File: src/rtl/sample_ram_reader_if.sv
// Bank-array B port plus the outbound sample stream of the sample RAM reader.
// master: the reader (drives address/select and the stream).
// slave : the RAM bank array and the stream consumer together.
interface sample_ram_reader_if #(
    parameter int ADDR_WIDTH = 16,
    parameter int BLK_WIDTH  = 4,
    parameter int DATA_WIDTH = 64
);
    logic [ADDR_WIDTH-1:0] B_ADDR;
    logic [BLK_WIDTH-1:0]  B_Block_Address_vector;
    logic [DATA_WIDTH-1:0] B_Output_Data;
    logic [DATA_WIDTH-1:0] Out_Data;
    logic                  Out_Valid;
    logic                  Out_Ready;

    modport master (
        output B_ADDR, B_Block_Address_vector, Out_Data, Out_Valid,
        input  B_Output_Data, Out_Ready
    );

    modport slave (
        input  B_ADDR, B_Block_Address_vector, Out_Data, Out_Valid,
        output B_Output_Data, Out_Ready
    );
endinterface

File: src/rtl/sample_ram_reader.sv
// Read-side controller for the banked sample RAM.
// Streams Length words starting at (Start_Block, Start_Address), walking across
// bank boundaries around the bank ring. Reads are issued only while the output
// FIFO has room for everything already in flight, so returning data never
// overflows it and back-pressure loses nothing.
module sample_ram_reader #(
    parameter int ADDR_WIDTH = 16,
    parameter int BLK_WIDTH  = 4,
    parameter int NUM_BLOCKS = 3,
    parameter int DATA_WIDTH = 64,
    parameter int LEN_WIDTH  = 24,
    parameter int RD_LATENCY = 1,
    parameter int FIFO_DEPTH = 4
) (
    input  logic                   CLK,
    input  logic                   RST,
    input  logic                   Start,
    input  logic [ADDR_WIDTH-1:0]  Start_Address,
    input  logic [BLK_WIDTH-1:0]   Start_Block,
    input  logic [LEN_WIDTH-1:0]   Length,
    input  logic                   Abort,
    sample_ram_reader_if.master    bus,
    output logic                   Busy,
    output logic                   Done,
    output logic                   Err
);

    localparam int CW  = $clog2(FIFO_DEPTH + 1);
    localparam int SW  = CW + 1;
    localparam int FCW = $clog2(RD_LATENCY + 1);

    typedef enum logic [1:0] {
        S_IDLE,
        S_READ,
        S_DRAIN,
        S_FLUSH
    } state_t;

    state_t                r_state;
    state_t                w_state_nxt;

    logic [ADDR_WIDTH-1:0] r_addr;
    logic [BLK_WIDTH-1:0]  r_blk;
    logic [LEN_WIDTH-1:0]  r_issue_cnt;
    logic [LEN_WIDTH-1:0]  r_xfer_cnt;
    logic [FCW-1:0]        r_flush_cnt;

    logic [RD_LATENCY-1:0] r_vld;
    logic [BLK_WIDTH-1:0]  r_blk_dly [RD_LATENCY];

    logic [DATA_WIDTH-1:0] r_mem [FIFO_DEPTH];
    logic [CW-1:0]         r_count;
    logic                  r_out_valid;

    logic                  w_issue;
    logic                  w_accept;
    logic                  w_reject;
    logic                  w_zero_len;
    logic                  w_abort;
    logic                  w_done;
    logic                  w_pop;
    logic                  w_push;
    logic                  w_credit;
    logic                  w_blk_bad;
    logic [SW-1:0]         w_inflight;
    logic [CW-1:0]         w_wr_idx;
    logic [CW-1:0]         w_count_nxt;

    assign w_blk_bad   = 32'(Start_Block) >= 32'(NUM_BLOCKS);
    assign w_pop       = r_out_valid & bus.Out_Ready;
    assign w_push      = r_vld[RD_LATENCY-1] & ~w_abort;
    assign w_credit    = ({1'b0, r_count} + w_inflight) < SW'(FIFO_DEPTH);
    assign w_wr_idx    = r_count - CW'(w_pop);
    assign w_count_nxt = r_count + CW'(w_push) - CW'(w_pop);

    assign bus.B_ADDR                 = r_addr;
    assign bus.B_Block_Address_vector = r_blk_dly[RD_LATENCY-1];
    assign bus.Out_Data               = r_mem[0];
    assign bus.Out_Valid              = r_out_valid;

    // Reads still travelling through the RAM pipeline.
    always_comb begin
        w_inflight = '0;
        for (int unsigned i = 0; i < RD_LATENCY; i++) begin
            w_inflight = w_inflight + SW'(r_vld[i]);
        end
    end

    // FSM state register.
    always_ff @(posedge CLK or posedge RST) begin
        if (RST) begin
            r_state <= S_IDLE;
        end else begin
            r_state <= w_state_nxt;
        end
    end

    // FSM next state and per-cycle control strobes.
    always_comb begin
        w_state_nxt = r_state;
        w_issue     = 1'b0;
        w_accept    = 1'b0;
        w_reject    = 1'b0;
        w_zero_len  = 1'b0;
        w_abort     = 1'b0;
        w_done      = 1'b0;
        case (r_state)
            S_IDLE: begin
                if (Start) begin
                    if (w_blk_bad) begin
                        w_reject = 1'b1;
                    end else if (Length == '0) begin
                        w_zero_len = 1'b1;
                    end else begin
                        w_accept    = 1'b1;
                        w_state_nxt = S_READ;
                    end
                end
            end
            S_READ: begin
                if (Abort) begin
                    w_abort     = 1'b1;
                    w_state_nxt = S_FLUSH;
                end else if (w_credit) begin
                    w_issue = 1'b1;
                    if (r_issue_cnt == LEN_WIDTH'(1)) begin
                        w_state_nxt = S_DRAIN;
                    end
                end
            end
            S_DRAIN: begin
                if (Abort) begin
                    w_abort     = 1'b1;
                    w_state_nxt = S_FLUSH;
                end else if (w_pop && r_xfer_cnt == LEN_WIDTH'(1)) begin
                    w_done      = 1'b1;
                    w_state_nxt = S_IDLE;
                end
            end
            S_FLUSH: begin
                if (r_flush_cnt == FCW'(RD_LATENCY - 1)) begin
                    w_state_nxt = S_IDLE;
                end
            end
            default: w_state_nxt = S_IDLE;
        endcase
    end

    // Request latch, address/block walk around the ring, and word counters.
    always_ff @(posedge CLK or posedge RST) begin
        if (RST) begin
            r_addr      <= '0;
            r_blk       <= '0;
            r_issue_cnt <= '0;
            r_xfer_cnt  <= '0;
            r_flush_cnt <= '0;
        end else begin
            if (w_accept) begin
                r_addr      <= Start_Address;
                r_blk       <= Start_Block;
                r_issue_cnt <= Length;
                r_xfer_cnt  <= Length;
            end else begin
                if (w_issue) begin
                    r_addr      <= r_addr + 1'b1;
                    r_issue_cnt <= r_issue_cnt - 1'b1;
                    if (r_addr == '1) begin
                        if (r_blk == BLK_WIDTH'(NUM_BLOCKS - 1)) begin
                            r_blk <= '0;
                        end else begin
                            r_blk <= r_blk + 1'b1;
                        end
                    end
                end
                if (w_pop) begin
                    r_xfer_cnt <= r_xfer_cnt - 1'b1;
                end
            end
            if (w_abort) begin
                r_flush_cnt <= '0;
            end else if (r_state == S_FLUSH) begin
                r_flush_cnt <= r_flush_cnt + 1'b1;
            end
        end
    end

    // Read-return tracking: valid bits and issuing block, delayed to line up
    // with the data coming back from the banks.
    always_ff @(posedge CLK or posedge RST) begin
        if (RST) begin
            r_vld <= '0;
            for (int unsigned i = 0; i < RD_LATENCY; i++) begin
                r_blk_dly[i] <= '0;
            end
        end else begin
            if (w_abort) begin
                r_vld <= '0;
            end else begin
                r_vld[0] <= w_issue;
                for (int unsigned i = 1; i < RD_LATENCY; i++) begin
                    r_vld[i] <= r_vld[i-1];
                end
            end
            if (w_issue) begin
                r_blk_dly[0] <= r_blk;
            end
            for (int unsigned i = 1; i < RD_LATENCY; i++) begin
                r_blk_dly[i] <= r_blk_dly[i-1];
            end
        end
    end

    // Output FIFO kept as a shift register so the head is always entry 0;
    // a push in the same cycle as a pop lands one slot lower.
    always_ff @(posedge CLK or posedge RST) begin
        if (RST) begin
            for (int unsigned i = 0; i < FIFO_DEPTH; i++) begin
                r_mem[i] <= '0;
            end
            r_count     <= '0;
            r_out_valid <= 1'b0;
        end else if (w_abort) begin
            r_count     <= '0;
            r_out_valid <= 1'b0;
        end else begin
            if (w_pop) begin
                for (int unsigned i = 0; i + 1 < FIFO_DEPTH; i++) begin
                    r_mem[i] <= r_mem[i+1];
                end
            end
            for (int unsigned i = 0; i < FIFO_DEPTH; i++) begin
                if (w_push && w_wr_idx == CW'(i)) begin
                    r_mem[i] <= bus.B_Output_Data;
                end
            end
            r_count     <= w_count_nxt;
            r_out_valid <= (w_count_nxt != '0);
        end
    end

    // Registered status outputs.
    always_ff @(posedge CLK or posedge RST) begin
        if (RST) begin
            Busy <= 1'b0;
            Done <= 1'b0;
            Err  <= 1'b0;
        end else begin
            Busy <= (w_state_nxt != S_IDLE);
            Done <= w_zero_len | w_done;
            Err  <= w_reject;
        end
    end

endmodule

File: src/flat_wrapper.sv
// flat-port wrapper written by rule: the top's interface ports become plain ports
module sample_ram_reader_flat 
#(
    parameter int ADDR_WIDTH = 16,
    parameter int BLK_WIDTH  = 4,
    parameter int NUM_BLOCKS = 3,
    parameter int DATA_WIDTH = 64,
    parameter int LEN_WIDTH  = 24,
    parameter int RD_LATENCY = 1,
    parameter int FIFO_DEPTH = 4
)
  (CLK, RST, Start, Start_Address, Start_Block, Length, Abort, Busy, Done, Err, bus_B_ADDR, bus_B_Block_Address_vector, bus_Out_Data, bus_Out_Valid, bus_B_Output_Data, bus_Out_Ready);
  sample_ram_reader_if #(.ADDR_WIDTH(ADDR_WIDTH), .BLK_WIDTH(BLK_WIDTH), .DATA_WIDTH(DATA_WIDTH)) bus_i ();
  input  logic CLK;
  input  logic RST;
  input  logic Start;
  input  logic [ADDR_WIDTH-1:0] Start_Address;
  input  logic [BLK_WIDTH-1:0] Start_Block;
  input  logic [LEN_WIDTH-1:0] Length;
  input  logic Abort;
  output logic Busy;
  output logic Done;
  output logic Err;
  output wire logic [$bits(bus_i.B_ADDR)-1:0] bus_B_ADDR;
  output wire logic [$bits(bus_i.B_Block_Address_vector)-1:0] bus_B_Block_Address_vector;
  output wire logic [$bits(bus_i.Out_Data)-1:0] bus_Out_Data;
  output wire logic [$bits(bus_i.Out_Valid)-1:0] bus_Out_Valid;
  input wire logic [$bits(bus_i.B_Output_Data)-1:0] bus_B_Output_Data;
  input wire logic [$bits(bus_i.Out_Ready)-1:0] bus_Out_Ready;
  assign bus_B_ADDR = bus_i.B_ADDR;
  assign bus_B_Block_Address_vector = bus_i.B_Block_Address_vector;
  assign bus_Out_Data = bus_i.Out_Data;
  assign bus_Out_Valid = bus_i.Out_Valid;
  assign bus_i.B_Output_Data = bus_B_Output_Data;
  assign bus_i.Out_Ready = bus_Out_Ready;
  sample_ram_reader #(.ADDR_WIDTH(ADDR_WIDTH), .BLK_WIDTH(BLK_WIDTH), .NUM_BLOCKS(NUM_BLOCKS), .DATA_WIDTH(DATA_WIDTH), .LEN_WIDTH(LEN_WIDTH), .RD_LATENCY(RD_LATENCY), .FIFO_DEPTH(FIFO_DEPTH)) u_core (.CLK(CLK), .RST(RST), .Start(Start), .Start_Address(Start_Address), .Start_Block(Start_Block), .Length(Length), .Abort(Abort), .bus(bus_i), .Busy(Busy), .Done(Done), .Err(Err));
endmodule
File: config.mk
export PLATFORM = asap7
export DESIGN_NAME = sample_ram_reader_flat
export DESIGN_NICKNAME = d
export VERILOG_FILES = /design/src/rtl/sample_ram_reader_if.sv /design/src/rtl/sample_ram_reader.sv /design/src/flat_wrapper.sv
export SDC_FILE = /design/constraint.sdc
export NUM_CORES = 1
export LEC_CHECK = 0
export BUFFER_PORTS_ARGS = -buffer_cell BUFx2_ASAP7_75t_R
export CORE_UTILIZATION = 34
export CORNER = TC
export CTS_BUF_LIST = BUFx4_ASAP7_75t_R
export CTS_CLUSTER_DIAMETER = 15
export DETAILED_ROUTE_END_ITERATION = 7
export GPL_TIMING_DRIVEN = 0
export PLACE_DENSITY = 0.63
export SYNTH_ARGS = -nofsm -noshare
export SYNTH_HDL_FRONTEND = slang
export SYNTH_SLANG_ARGS = --single-unit
File: constraint.sdc
# times in ps, capacitances in fF
create_clock -name CLK -period 2550 [get_ports CLK]
set_clock_uncertainty 10 [all_clocks]
set_input_delay 255 -clock CLK [delete_from_list [all_inputs] [get_ports CLK]]
set_output_delay 255 -clock CLK [all_outputs]
set_load 2 [all_outputs]
**Word level (Yosys, flattened, before mapping)**

Cells that the tools add are included.

- Shift-type cells: 0
- Multiply operators: 0
- Magnitude comparators: 2
- Bitwise gates (word level): 4
- Divide/modulo/power cells: 0
- Muxes and demuxes: 48
- Add/sub/neg operators: 9
- Reductions and logical operators: 23
- Eq/ne operators: 10

Operators by type and width:

| operator | number |
|---|---|
| 192-bit 2-to-1 mux | 1 |
| 64-bit 2-to-1 mux | 3 |
| 24-bit 2-to-1 mux | 4 |
| 24-bit by 1-bit == test with 1-bit output, second input constant | 2 |
| 24-bit by 1-bit subtractor with 24-bit output, second input constant | 2 |
| 16-bit 2-to-1 mux | 2 |
| 24-bit zero test | 1 |
| 1-bit 2-to-1 mux | 23 |
| 2-bit 2-to-1 mux | 9 |
| 16-bit by 1-bit adder with 16-bit output, second input constant | 1 |
| 16-bit == test, second input constant | 1 |
| 4-bit 2-to-1 mux | 4 |
| 2-bit nonzero test | 8 |
| 2-bit AND reduction | 5 |
| 2-bit case mux with 4 select lines | 1 |
| 3-bit by 2-bit == test with 1-bit output, second input constant | 2 |
| 3-bit by 1-bit subtractor with 3-bit output | 2 |
| 1-bit logical AND | 5 |
| 3-bit by 1-bit adder with 4-bit output | 1 |
| 4-bit by 1-bit adder with 4-bit output, second input constant | 1 |
| 2-bit == test, second input constant | 2 |
| 4-bit by 2-bit == test with 1-bit output, second input constant | 1 |
| 4-bit by 2-bit >= comparator with 1-bit output, second input constant | 1 |
| 4-bit by 3-bit < comparator with 1-bit output, second input constant | 1 |
| 12 further kinds | 13 |

- ROM bits: 0
- Memories: 0
- Flip-flop bits (word level): 339
- Word-level logic and storage cells: 113
- Input bits: 113
- Bits in latches: 0
- Output and inout port bits: 88
- Bits in writable memories: 0

**Logic depth before layout (Yosys ltp)**

Gate-level depths: netlist of run 1.

- Word-level depth: 9
- Depth in mapped cells: 12
- Mapped depth without buffers: 10

**Least setup slack after synthesis of run 1**

Ideal clock, no wire load.

- Path kind: input port to flip-flop
- Start point: in bus_Out_Ready
- End point: reg u_core.r_out_valid, in the netlist u_core.bus.Out_Valid
- Arrival: 560.2 ps
- Required time: 2,520.8 ps
- Path buffers: 2
- Slack: 1,960.6 ps
- Stages on the path: 12
- Cell sequence: BUFx2 > INVx1 > OR3x1 > AND4x1 > BUFx2 > INVx1 > FAx1 > XNOR2x2 > XNOR2x2 > AND2x2 > OR2x2 > AO21x1

- Cells in the longest elaborated chain, start to end: 4

RTL lines:

| item | line | text |
|---|---|---|
| from (decl) | flat_wrapper.sv:29 | `input wire logic [$bits(bus_i.Out_Ready)-1:0] bus_Out_Ready;` |
| 1-bit bitwise AND | sample_ram_reader.sv:70 | `assign w_pop = r_out_valid & bus.Out_Ready;` |
| 3-bit by 1-bit subtractor with 3-bit output | sample_ram_reader.sv:74 | `assign w_count_nxt = r_count + CW'(w_push) - CW'(w_pop);` |
| 3-bit nonzero test | sample_ram_reader.sv:237 | `r_out_valid <= (w_count_nxt != '0);` |
| 1-bit 2-to-1 mux | sample_ram_reader.sv:222 | `end else if (w_abort) begin` |
| to (signal assigned) | sample_ram_reader.sv:237 |  |
| to (decl) | sample_ram_reader.sv:53 | `logic r_out_valid;` |

No other way between the ends.
A chain may end at the register's enable or synchronous reset.

**Worst setup path after layout of run 1**

Ends and elaborated chain as after synthesis.

==> impl_metrics.json, run 1 <==
{
  "crit_path_start_kind": "input pin",
  "cts_tree": "done",
  "clock.fmax_ghz": 1.918,
  "ant_nets": 0,
  "crit-reg2reg-capture": "u_core.bus.Out_Valid",
  "whs_path_depth": 1,
  "hold_class": "flop to flop",
  "drv_slew": 0,
  "drtPass1Iterations": 4,
  "worstPathArrival_ps": 597,
  "syn_to_final_growth_pct": 17.87,
  "p_total_w": 0.0007004,
  "fin_tns_setup_ps": 0,
  "gr-total-overflow": 0,
  "max_slew_margin_pct": 58.39,
  "drt_iter0_drc": 396,
  "status": "completed",
  "htreeDepth": 2,
  "ctsResizeCount": 0,
  "grt_pass1_wl_mm": 10.44,
  "reg2reg_from": "u_core.r_state[1]",
  "seq_area_frac_synth_pct": 45.57,
  "finalHoldWorstSlack_ps": 46.48,
  "stdcell_count": 2819,
  "grt_pass1_vias": 18660,
  "num_antenna_cells": 0,
  "wl_per_cell_um": 2.411,
  "syn_area_um2": 282.0,
  "syn_inst": 1898,
  "io_buffer_count": 199,
  "ir_worst_vdd_v": 0.0005219,
  "floorplan.io_pins": 201,
  "hold_buffers": 0,
  "min-delay-start": "u_core.r_mem[32]",
  "core_um2": 822.2,
  "gr-usage-all-layers_pct": 8.486,
  "dp.cells": 2708,
  "clk_latency_ps": 110,
  "p_leak_nw": 240.2,
  "wirelength_mm": 6.796,
  "die_height_um": 30.80,
  "dieArea_um2": 948.6,
  "setup_viol": 0,
  "p_per_area_nw_per_um2": 2107,
  "post-cts-setup-buffer-count": 0,
  "required_ps": 2625,
  "dp_hpwl_mm": 5.023,
  "avgSynthCellArea_um2": 0.1486,
  "clock-sinks": 339,
  "final_util_pct": 40.43,
  "start_util_pct": 34.30,
  "clockBufferDepth": 3,
  "clockRootBuffer": "BUFx4",
  "reg2reg_slack_ps": 2125,
  "rsz0062_at_grt": "false",
  "r2r_cells": 11,
  "synth_warnings": 1,
  "grt_max_degree": 58,
  "slowest_stage": "AND4x1",
  "drive_above_1_share_pct": 30.83,
  "clkTransAtPathRegs_ps": 18,
  "min_to": "u_core.r_mem[32]",
  "ys_seq_elements": 339,
  "fillers": 3951,
  "period_share_pct": 20.45,
  "gp_congestion": 0.5702,
  "synthArstFlopShare_pct": 100.0,
  "maxCapViolations": 0,
  "path_max_fanout": 10,
  "fp.dieW_um": 30.80,
  "final_nets": 2619,
  "worst_slew_pin_slew_ps": 133.1,
  "drt-vias-per-instance": 7.188,
  "route.detailed.drc": 0,
  "hold_viol_final": 0,
  "critPathKind": "input pin to flop",
  "max_stage_delay_ps": 44,
  "num_rows": 106,
  "synthFlopType": "DFFASRHQNx1",
  "ys_types": 42,
  "crit_path_cell_trace": "BUFx2 > INVx1 > OR3x1 > AND4x1 > BUFx2 > INVx1 > FAx1 > XNOR2x2 > XNOR2x2 > AND2x2 > OR2x2 > AO21x1",
  "min_period_ps": 521.5,
  "cts-buffers-inserted": 61,
  "worstSetupEndpointType": "flop",
  "vias": 20260
}
[cell usage after synthesis, types with 25 or more instances]
master,count,share of area [%]
NOR2x1,144,4.5
BUFx2,199,5.1
DFFASRHQNx1,339,46
AND2x2,114,3.5
AOI21x1,82,3.4
OA21x2,25,0.90
AO21x1,135,4.2
AND4x1,34,1.2
XNOR2x2,26,1.5
AOI221x1,63,4.6
INVx1,253,3.9
OA31x2,63,4.9
AND3x1,216,6.7
AOI211x1,67,4.2
[state kept, by name, indices dropped and copies added (netlist names), 2 cells and up]
signal	cells
u_core.r_mem	192
u_core.r_xfer_cnt	24
u_core.bus.B_ADDR	16
u_core.bus.Out_Data	64
u_core.r_count	3
u_core.bus.B_Block_Address_vector	4
u_core.r_blk	4
u_core.r_state	2
u_core.r_issue_cnt	24
[where the power goes]
part	internal (W)	switching, W
Sequential	0.000246	0.0000492
Clock	0.0000587	0.0000630
Combinational	0.000135	0.000148
Total	0.000440	0.000261
[placed cells by master (no fill, tap or decap), types with 67 or more instances in the layout]
cell type / synthesis / final
TIEHIx1: 1 / 339
BUFx2: 199 / 398
DFFASRHQNx1: 339 / 339
INVx1: 253 / 252
AOI211x1: 67 / 67
AND2x2: 114 / 114
NOR2x1: 144 / 144
AOI21x1: 82 / 82
BUFx4: 0 / 80
AO21x1: 135 / 135
AND3x1: 216 / 216
[per-layer routing]
metal	track usage, %	wire, µm	vias to the layer above
M7	0	0	-
M6	0	0	0
M5	2.025	223	0
M4	2.114	623	202
M3	17.17	3303	1223
M2	20.18	2645	11510
M1	-	-	7325
[per-stage QoR]
stage	area, µm²	setup WS (ps)
global route	332.4	2020
CTS	332.4	2029
finish	332.4	2029
floorplan	296.8	1344
global placement	319.0	1026
detailed placement	322.0	1925
[layout make-up]
class                      count  area [µm²]  area share (%)
buffer                       206       15.18           4.566
clock buffer                  80       8.165           2.456
clock inverter                31       2.187          0.6580
inverter                     256       11.28           3.395
multi-input combinational   1096       127.0           38.22
sequential                   339       128.5           38.66
tap                          266       7.757           2.334
tie                          339       14.83           4.461
timing repair buffer         206       17.45           5.251
[worst max-delay path: cells and delay by family]
kind                       cells  cell delay [ps]
AOI/OAI and AO/OA              1               14
xor gates and xnor gates       2               69
adders and majority gates      1               26
buffers and inverters          4              109
and+or+nand+nor                4              118
[cells by family (layout without fill, tap and decap cells)]
kind of cell             count (synthesis)  count (layout)  synth area share [%]
adder cells (fa/ha/maj)                  2               2                0.1189
buffers and inverters                  462             779                 9.369
AO/OA/AOI/OAI                          485             485                 24.79
other                                    1             339               0.01551
AND/OR/NAND/NOR                        579             579                 18.41
flip-flops                             339             339                 45.57
XOR/XNOR                                30              30                 1.722
[how the worst max path moves through the flow]
stage / from / end / slack (ps) / cells after the start
floorplan: RST / u_core.Busy / 1344 / 1
global placement: RST / u_core.bus.Out_Data[19] / 1026 / 2
detailed placement: bus_Out_Ready / u_core.bus.Out_Valid / 1925 / 12
CTS: u_core.bus.Out_Valid / bus_Out_Valid / 2029 / 2
global route: u_core.bus.Out_Valid / bus_Out_Valid / 2020 / 2
finish: bus_Out_Ready / u_core.bus.Out_Valid / 2029 / 12
No activity file was read; power rests on OpenSTA's default activity.
==> run 2, diff against run 1 <==
ABC_AREA = 1   (was not set)
PLACE_DENSITY = 0.64   (was 0.63)
clock period = 450 ps   (was 2550 ps; I/O delays follow)
==> impl_metrics.json, run 2 <==
{
  "gr-total-overflow": 0,
  "final_nets": 3548,
  "wirelength_mm": 7.885,
  "avgSynthCellArea_um2": 0.1382,
  "yosysMostFrequentCell": "OAI21x1",
  "regMostFlops": "u_core.r_mem",
  "finalHoldWorstSlack_ps": 10.01,
  "ir_worst_vdd_v": 0.003486,
  "synthFlopType": "DFFASRHQNx1",
  "r2r_cells": 13,
  "floorplan.io_pins": 201,
  "worstPathArrival_ps": 520,
  "drive_above_1_share_pct": 35.39,
  "critPathKind": "flop to flop",
  "num_antenna_cells": 0,
  "p_per_area_nw_per_um2": 13870,
  "clockBufferDepth": 3,
  "crit_start": "u_core.r_state[1]",
  "synth_top_area_cell": "DFFASRHQNx1",
  "synthArstFlopShare_pct": 100.0,
  "largest_reg_flops": 192,
  "path_max_fanout": 10,
  "worst_slew_pin_slew_ps": 218.7,
  "period_share_pct": 95.14,
  "wl_per_cell_um": 2.095,
  "clk_latency_ps": 109,
  "rsz0062_at_grt": "false",
  "synth_common_cells": "OAI21x1 (419), AOI21x1 (348), DFFASRHQNx1 (339)",
  "drt-vias-per-instance": 6.542,
  "synth_warnings": 1,
  "start_util_pct": 34.25,
  "place_ws_ps": 23.30,
  "crit-reg2reg-capture": "u_core.bus.Out_Valid",
  "gp_congestion": 0.5463,
  "clkTransAtPathRegs_ps": 18,
  "grt_pass1_vias": 23310,
  "min_period_ps": 428.1,
  "syn_inst": 2320,
  "dp_hpwl_mm": 5.545,
  "setup.worst_path.end": "u_core.bus.Out_Valid",
  "cts-buffers-inserted": 67,
  "drv_slew": 0,
  "max_slew_margin_pct": 31.67,
  "cts_tree": "done",
  "fin_ws_ps": 21.87,
  "hold_class": "input pin to flop",
  "setup_viol": 0,
  "synthTopCellsByArea": "DFFASRHQNx1 (40%), OAI21x1 (15%), AOI21x1 (13%), NAND2x1 (5.9%), NOR2x1 (3.9%)",
  "fp.dieW_um": 32.71,
  "grt_pass1_wl_mm": 12.40,
  "num_rows": 113,
  "vias": 24620,
  "layout_common_cells": "BUFx2 (834), OAI21x1 (419), AOI21x1 (348)",
  "die_height_um": 32.71,
  "final_common_cell": "BUFx2",
  "worstSetupEndpointType": "flop",
  "clockRootBuffer": "BUFx4",
  "gr-usage-all-layers_pct": 9.005,
  "dieArea_um2": 1070,
  "reg2reg_slack_ps": 22,
  "required_ps": 542,
  "syn_to_final_growth_pct": 27.17,
  "htreeDepth": 3,
  "ant_nets": 0,
  "crit_path_start_kind": "flop",
  "p_leak_nw": 293.1,
  "drtPass1Iterations": 5,
  "syn_area_um2": 320.6,
  "ys_types": 35,
  "core_um2": 935.8,
  "reg2reg_from": "u_core.r_state[1]",
  "ys_seq_elements": 339,
  "seq_area_frac_synth_pct": 40.09,
  "synth_top_area_share_pct": 40.09,
  "route.detailed.drc": 0,
  "clock.fmax_ghz": 2.336,
  "grt_max_degree": 119,
  "maxCapViolations": 0,
  "hold_viol_final": 0,
  "io_buffer_count": 200,
  "clock-sinks": 339,
  "status": "completed",
  "drt_iter0_drc": 358
}
-- run 2: changes by cell type after synthesis, sizes merged, moves of 78 or more --
cell | before | now
NAND2 | 17 | 220
AOI21 | 82 | 348
AND2 | 114 | 36
AND3 | 216 | 81
AO21 | 135 | 41
OA21 | 25 | 105
OAI21 | 8 | 419
-- run 2: worst min path at each step --
stage,startpoint,to,slack [ps],cells after the start
detailed placement,u_core.bus.Out_Data[46],u_core.bus.Out_Data[46],55,3
floorplan,Length[3],u_core.r_issue_cnt[3],39,2
global route,bus_B_Output_Data[45],u_core.r_mem[109],0.2,6
global placement,u_core.bus.B_ADDR[4],u_core.bus.B_ADDR[4],54,1
CTS,bus_B_Output_Data[39],u_core.r_mem[103],0.03,6
finish,bus_B_Output_Data[44],u_core.r_mem[108],10,6
-- run 2: power breakdown --
group          internal (W)  total [W]  switching [W]
sequential          0.00143    0.00174       0.000307
combinational       0.00133    0.00316        0.00182
clock              0.000401   0.000756       0.000356
-- run 2: layout make-up --
type	count	area, µm²
inverters	281	12.52
fillers	4821	528.2
plain buffers	231	22.76
repair buffers	707	52.74
clock buffers	100	10.21
well taps	283	8.252
tie cells	339	14.83
clock inverters	16	0.9623
multi-input cells	1468	156.9
flip-flops and latches	339	128.5
-- run 2: critical path, cell delays in order (launching register included) --
cell and delay [ps]:
DFFASRHQNx1 81, INVx2 24, NAND2x1 14, AO21x1 26, BUFx6f 22, AND3x4 26
BUFx6f 20, BUFx3 27, BUFx3 35, INVx1 22, FAx1 26, AND2x2 29
OA21x2 25, OR3x1 32
-- run 2: logic make-up after synthesis --
logic type	synth area share [%]
AOI/OAI and AO/OA	32.69
and+or+nand+nor	15.08
buffers and inverters	10.96
DFF	40.09
xor gates and xnor gates	1.101
adders and majority gates	0.06368
other	0.01365
-- run 2: stage by stage --
step,total power [W],instances,util [%],TNS (ps),instance area [µm²]
6_report,0.005653,3764,43.56,0,407.6
5_1_grt,0.005902,3764,43.56,0,407.6
4_1_cts,0.005673,3755,43.49,0,407.0
3_5_place_dp,0.004679,3144,38.43,0,359.6
3_3_place_gp,0.004658,3141,38.28,-16037,358.2
2_1_floorplan,0.004219,2658,-,0,335.4
-- run 2: what timing repair did --
| action | 4_1_cts | 5_1_grt |
|---|---|---|
| setup buffers | 0 | 0 |
| hold endpoints to repair | 430 | 11 |
| hold buffers | 495 | 9 |
-- run 2: per-layer routing --
metal	global-route usage (%)	wire length [µm]
M2	20.67	2944
M3	19.19	4069
M4	1.964	676
M5	1.931	194
M6	0	0
M7	0	0
==> run 3, diff against run 2 <==
CORE_UTILIZATION = 27   (was 34)
CTS_CLUSTER_SIZE = 8   (was not set)
MAX_ROUTING_LAYER = M5   (was not set)
PLACE_DENSITY = 0.56   (was 0.64)
==> impl_metrics.json, run 3 (synthesized netlist as in run 2, its figures left out) <==
{
  "regMostFlops": "u_core.r_mem",
  "wl_per_cell_um": 2.174,
  "rsz0062_at_grt": "false",
  "floorplan.io_pins": 201,
  "worst_slew_pin_slew_ps": 259.2,
  "drt-vias-per-instance": 6.413,
  "p_comb_share_pct": 58.7,
  "clockBufferDepth": 3,
  "slowest_stage": "DFFASRHQNx1",
  "critPathKind": "flop to flop",
  "fin_area_um2": 407.0,
  "pwr-share-clk_pct": 9.4,
  "core_um2": 1180,
  "gp_congestion": 0.6019,
  "maxCapViolations": 0,
  "drv_slew": 0,
  "wl_m3_mm": 4.212,
  "place_ws_ps": 18.75,
  "route.detailed.drc": 0,
  "period_share_pct": 95.95,
  "crit_path_start_kind": "flop",
  "status": "completed",
  "p_leak_nw": 290.5,
  "reg2reg_from": "u_core.r_state[0]",
  "fillers": 5868,
  "r2r_cells": 13,
  "io_buffer_count": 200,
  "drtPass1Iterations": 4,
  "clkTransAtPathRegs_ps": 20,
  "grt_max_degree": 97,
  "largest_reg_flops": 192,
  "reg2reg_slack_ps": 18,
  "gr-total-overflow": 0,
  "setup_viol": 0,
  "multi_input_area_um2": 156.9,
  "gr-usage-all-layers_pct": 9.818,
  "clockRootBuffer": "BUFx4",
  "max_stage_delay_ps": 80,
  "final_nets": 3586,
  "post-cts-setup-buffer-count": 0,
  "min_period_ps": 431.8,
  "required_ps": 543,
  "drive_above_1_share_pct": 35.28,
  "ant_nets": 0,
  "seqPwrFrac_pct": 31.9,
  "worstPathArrival_ps": 524,
  "crit-reg2reg-capture": "u_core.bus.Out_Valid",
  "grt_pass1_wl_mm": 12.71,
  "ir_worst_vdd_v": 0.003763,
  "start_util_pct": 27.18,
  "htreeDepth": 2,
  "layout_common_cells": "BUFx2 (891), OAI21x1 (419), AOI21x1 (348)",
  "switching_share_pct": 45.01,
  "vias": 24320,
  "wl_m4_um": 565,
  "clock.fmax_ghz": 2.316,
  "final_util_pct": 34.51,
  "worstSetupEndpointType": "flop",
  "hold_class": "input pin to asynchronous set/reset pin",
  "dieArea_um2": 1329,
  "num_antenna_cells": 0,
  "fin_tns_setup_ps": 0,
  "dp_hpwl_mm": 5.879,
  "cts_tree": "done",
  "num_rows": 127,
  "regArea_um2": 128.5,
  "clk_latency_ps": 109,
  "fp.dieW_um": 36.46,
  "hold_viol_final": 0,
  "syn_to_final_growth_pct": 26.97,
  "final_common_cell": "BUFx2",
  "internal_power_w": 0.002993,
  "grt_pass1_vias": 22920,
  "crit_start": "u_core.r_state[0]",
  "p_per_area_nw_per_um2": 13370,
  "die_height_um": 36.46,
  "drt-m2-wl_mm": 3.255,
  "fin_ws_ps": 18.21,
  "wirelength_mm": 8.246,
  "crit_path_cell_trace": "INVx3 > NAND2x2 > AO21x1 > BUFx6f > AND3x4 > BUFx6f > BUFx3 > BUFx3 > INVx1 > FAx1 > AND2x2 > OA21x2 > OR3x1",
  "cts-buffers-inserted": 48,
  "setup.worst_path.end": "u_core.bus.Out_Valid",
  "switching_power_w": 0.002450,
  "drt_iter0_drc": 273,
  "dpl-instance-area_um2": 360.7,
  "clock-sinks": 339,
  "path_max_fanout": 10,
  "max_slew_margin_pct": 19.01
}
run 3: cell types whose count changed in the layout (fill, tap and decap cells not counted):
cell	delta
BUFx4	-50
INVx4	-1
INVx2	-15
INVx3	+2
INVx5	+1
BUFx2	+57
run 3: layer usage:
| metal | global-route usage [%] | part of all wire [%] | up-vias |
|---|---|---|---|
| M2 | 17.41 | 39 | 13740 |
| M7 | - | 0 | - |
| M3 | 16.14 | 51 | 913 |
| M5 | 1.448 | 2.6 | 0 |
| M6 | - | 0 | 0 |
| M4 | 1.553 | 6.9 | 204 |
| M1 | - | - | 9468 |
run 3: area by class of cell:
cell class,instances,share of cell area [%]
flip-flops and latches,339,31.57
multi-input cells,1468,38.54
well taps,318,2.278
inverters,281,3.077
tie cells,339,3.643
clock inverters,3,0.06090
clock buffers,50,1.254
plain buffers,231,5.592
repair buffers,764,13.98
run 3: timing repair:
item / 4_1_cts / 5_1_grt
hold buffers: 551 / 10
endpoints found under the setup margin: 0 / 0
endpoints found under the hold margin: 437 / 13
run 3: how the worst min path moves through the flow:
stage                               startpoint                    end  slack [ps]  cells past startpoint
final                                      RST            u_core.Done          11                      6
after global placement    u_core.bus.B_ADDR[4]   u_core.bus.B_ADDR[4]          55                      1
after global routing                 Length[7]   u_core.r_xfer_cnt[7]        0.07                      7
after floorplan                      Length[3]  u_core.r_issue_cnt[3]          39                      2
after CTS                     Start_Address[4]   u_core.bus.B_ADDR[4]         0.1                      7
after detailed placement  u_core.bus.B_ADDR[4]   u_core.bus.B_ADDR[4]          55                      1
run 3: through the flow:
| stage | instances | hold WS (ps) | power [W] |
|---|---|---|---|
| 6_report | 3793 | 11.04 | 0.005443 |
| 5_1_grt | 3793 | 0.06979 | 0.005705 |
| 4_1_cts | 3783 | 0.1074 | 0.005481 |
| 3_5_place_dp | 3179 | 55.26 | 0.004695 |
| 3_3_place_gp | 3176 | 55.30 | 0.004683 |
| 2_1_floorplan | 2658 | 38.99 | 0.004219 |
run 3: power groups by stage:
stage | Clock, W | Sequential (W) | Combinational, W
2_1_floorplan | 0 | 0.00173 | 0.00249
3_3_place_gp | 0 | 0.00177 | 0.00292
3_5_place_dp | 0 | 0.00176 | 0.00294
4_1_cts | 0.000528 | 0.00174 | 0.00321
5_1_grt | 0.000561 | 0.00176 | 0.00338
6_report | 0.000510 | 0.00174 | 0.00320
run 3: worst max-delay path: cells and delay by family, from the launching register on:
kind                       cells  cell delay (ps)
adders and majority gates      1               27
buffers and inverters          6              147
AOI/OAI and AO/OA              2               51
DFF                            1               80
and+or+nand+nor                4              104
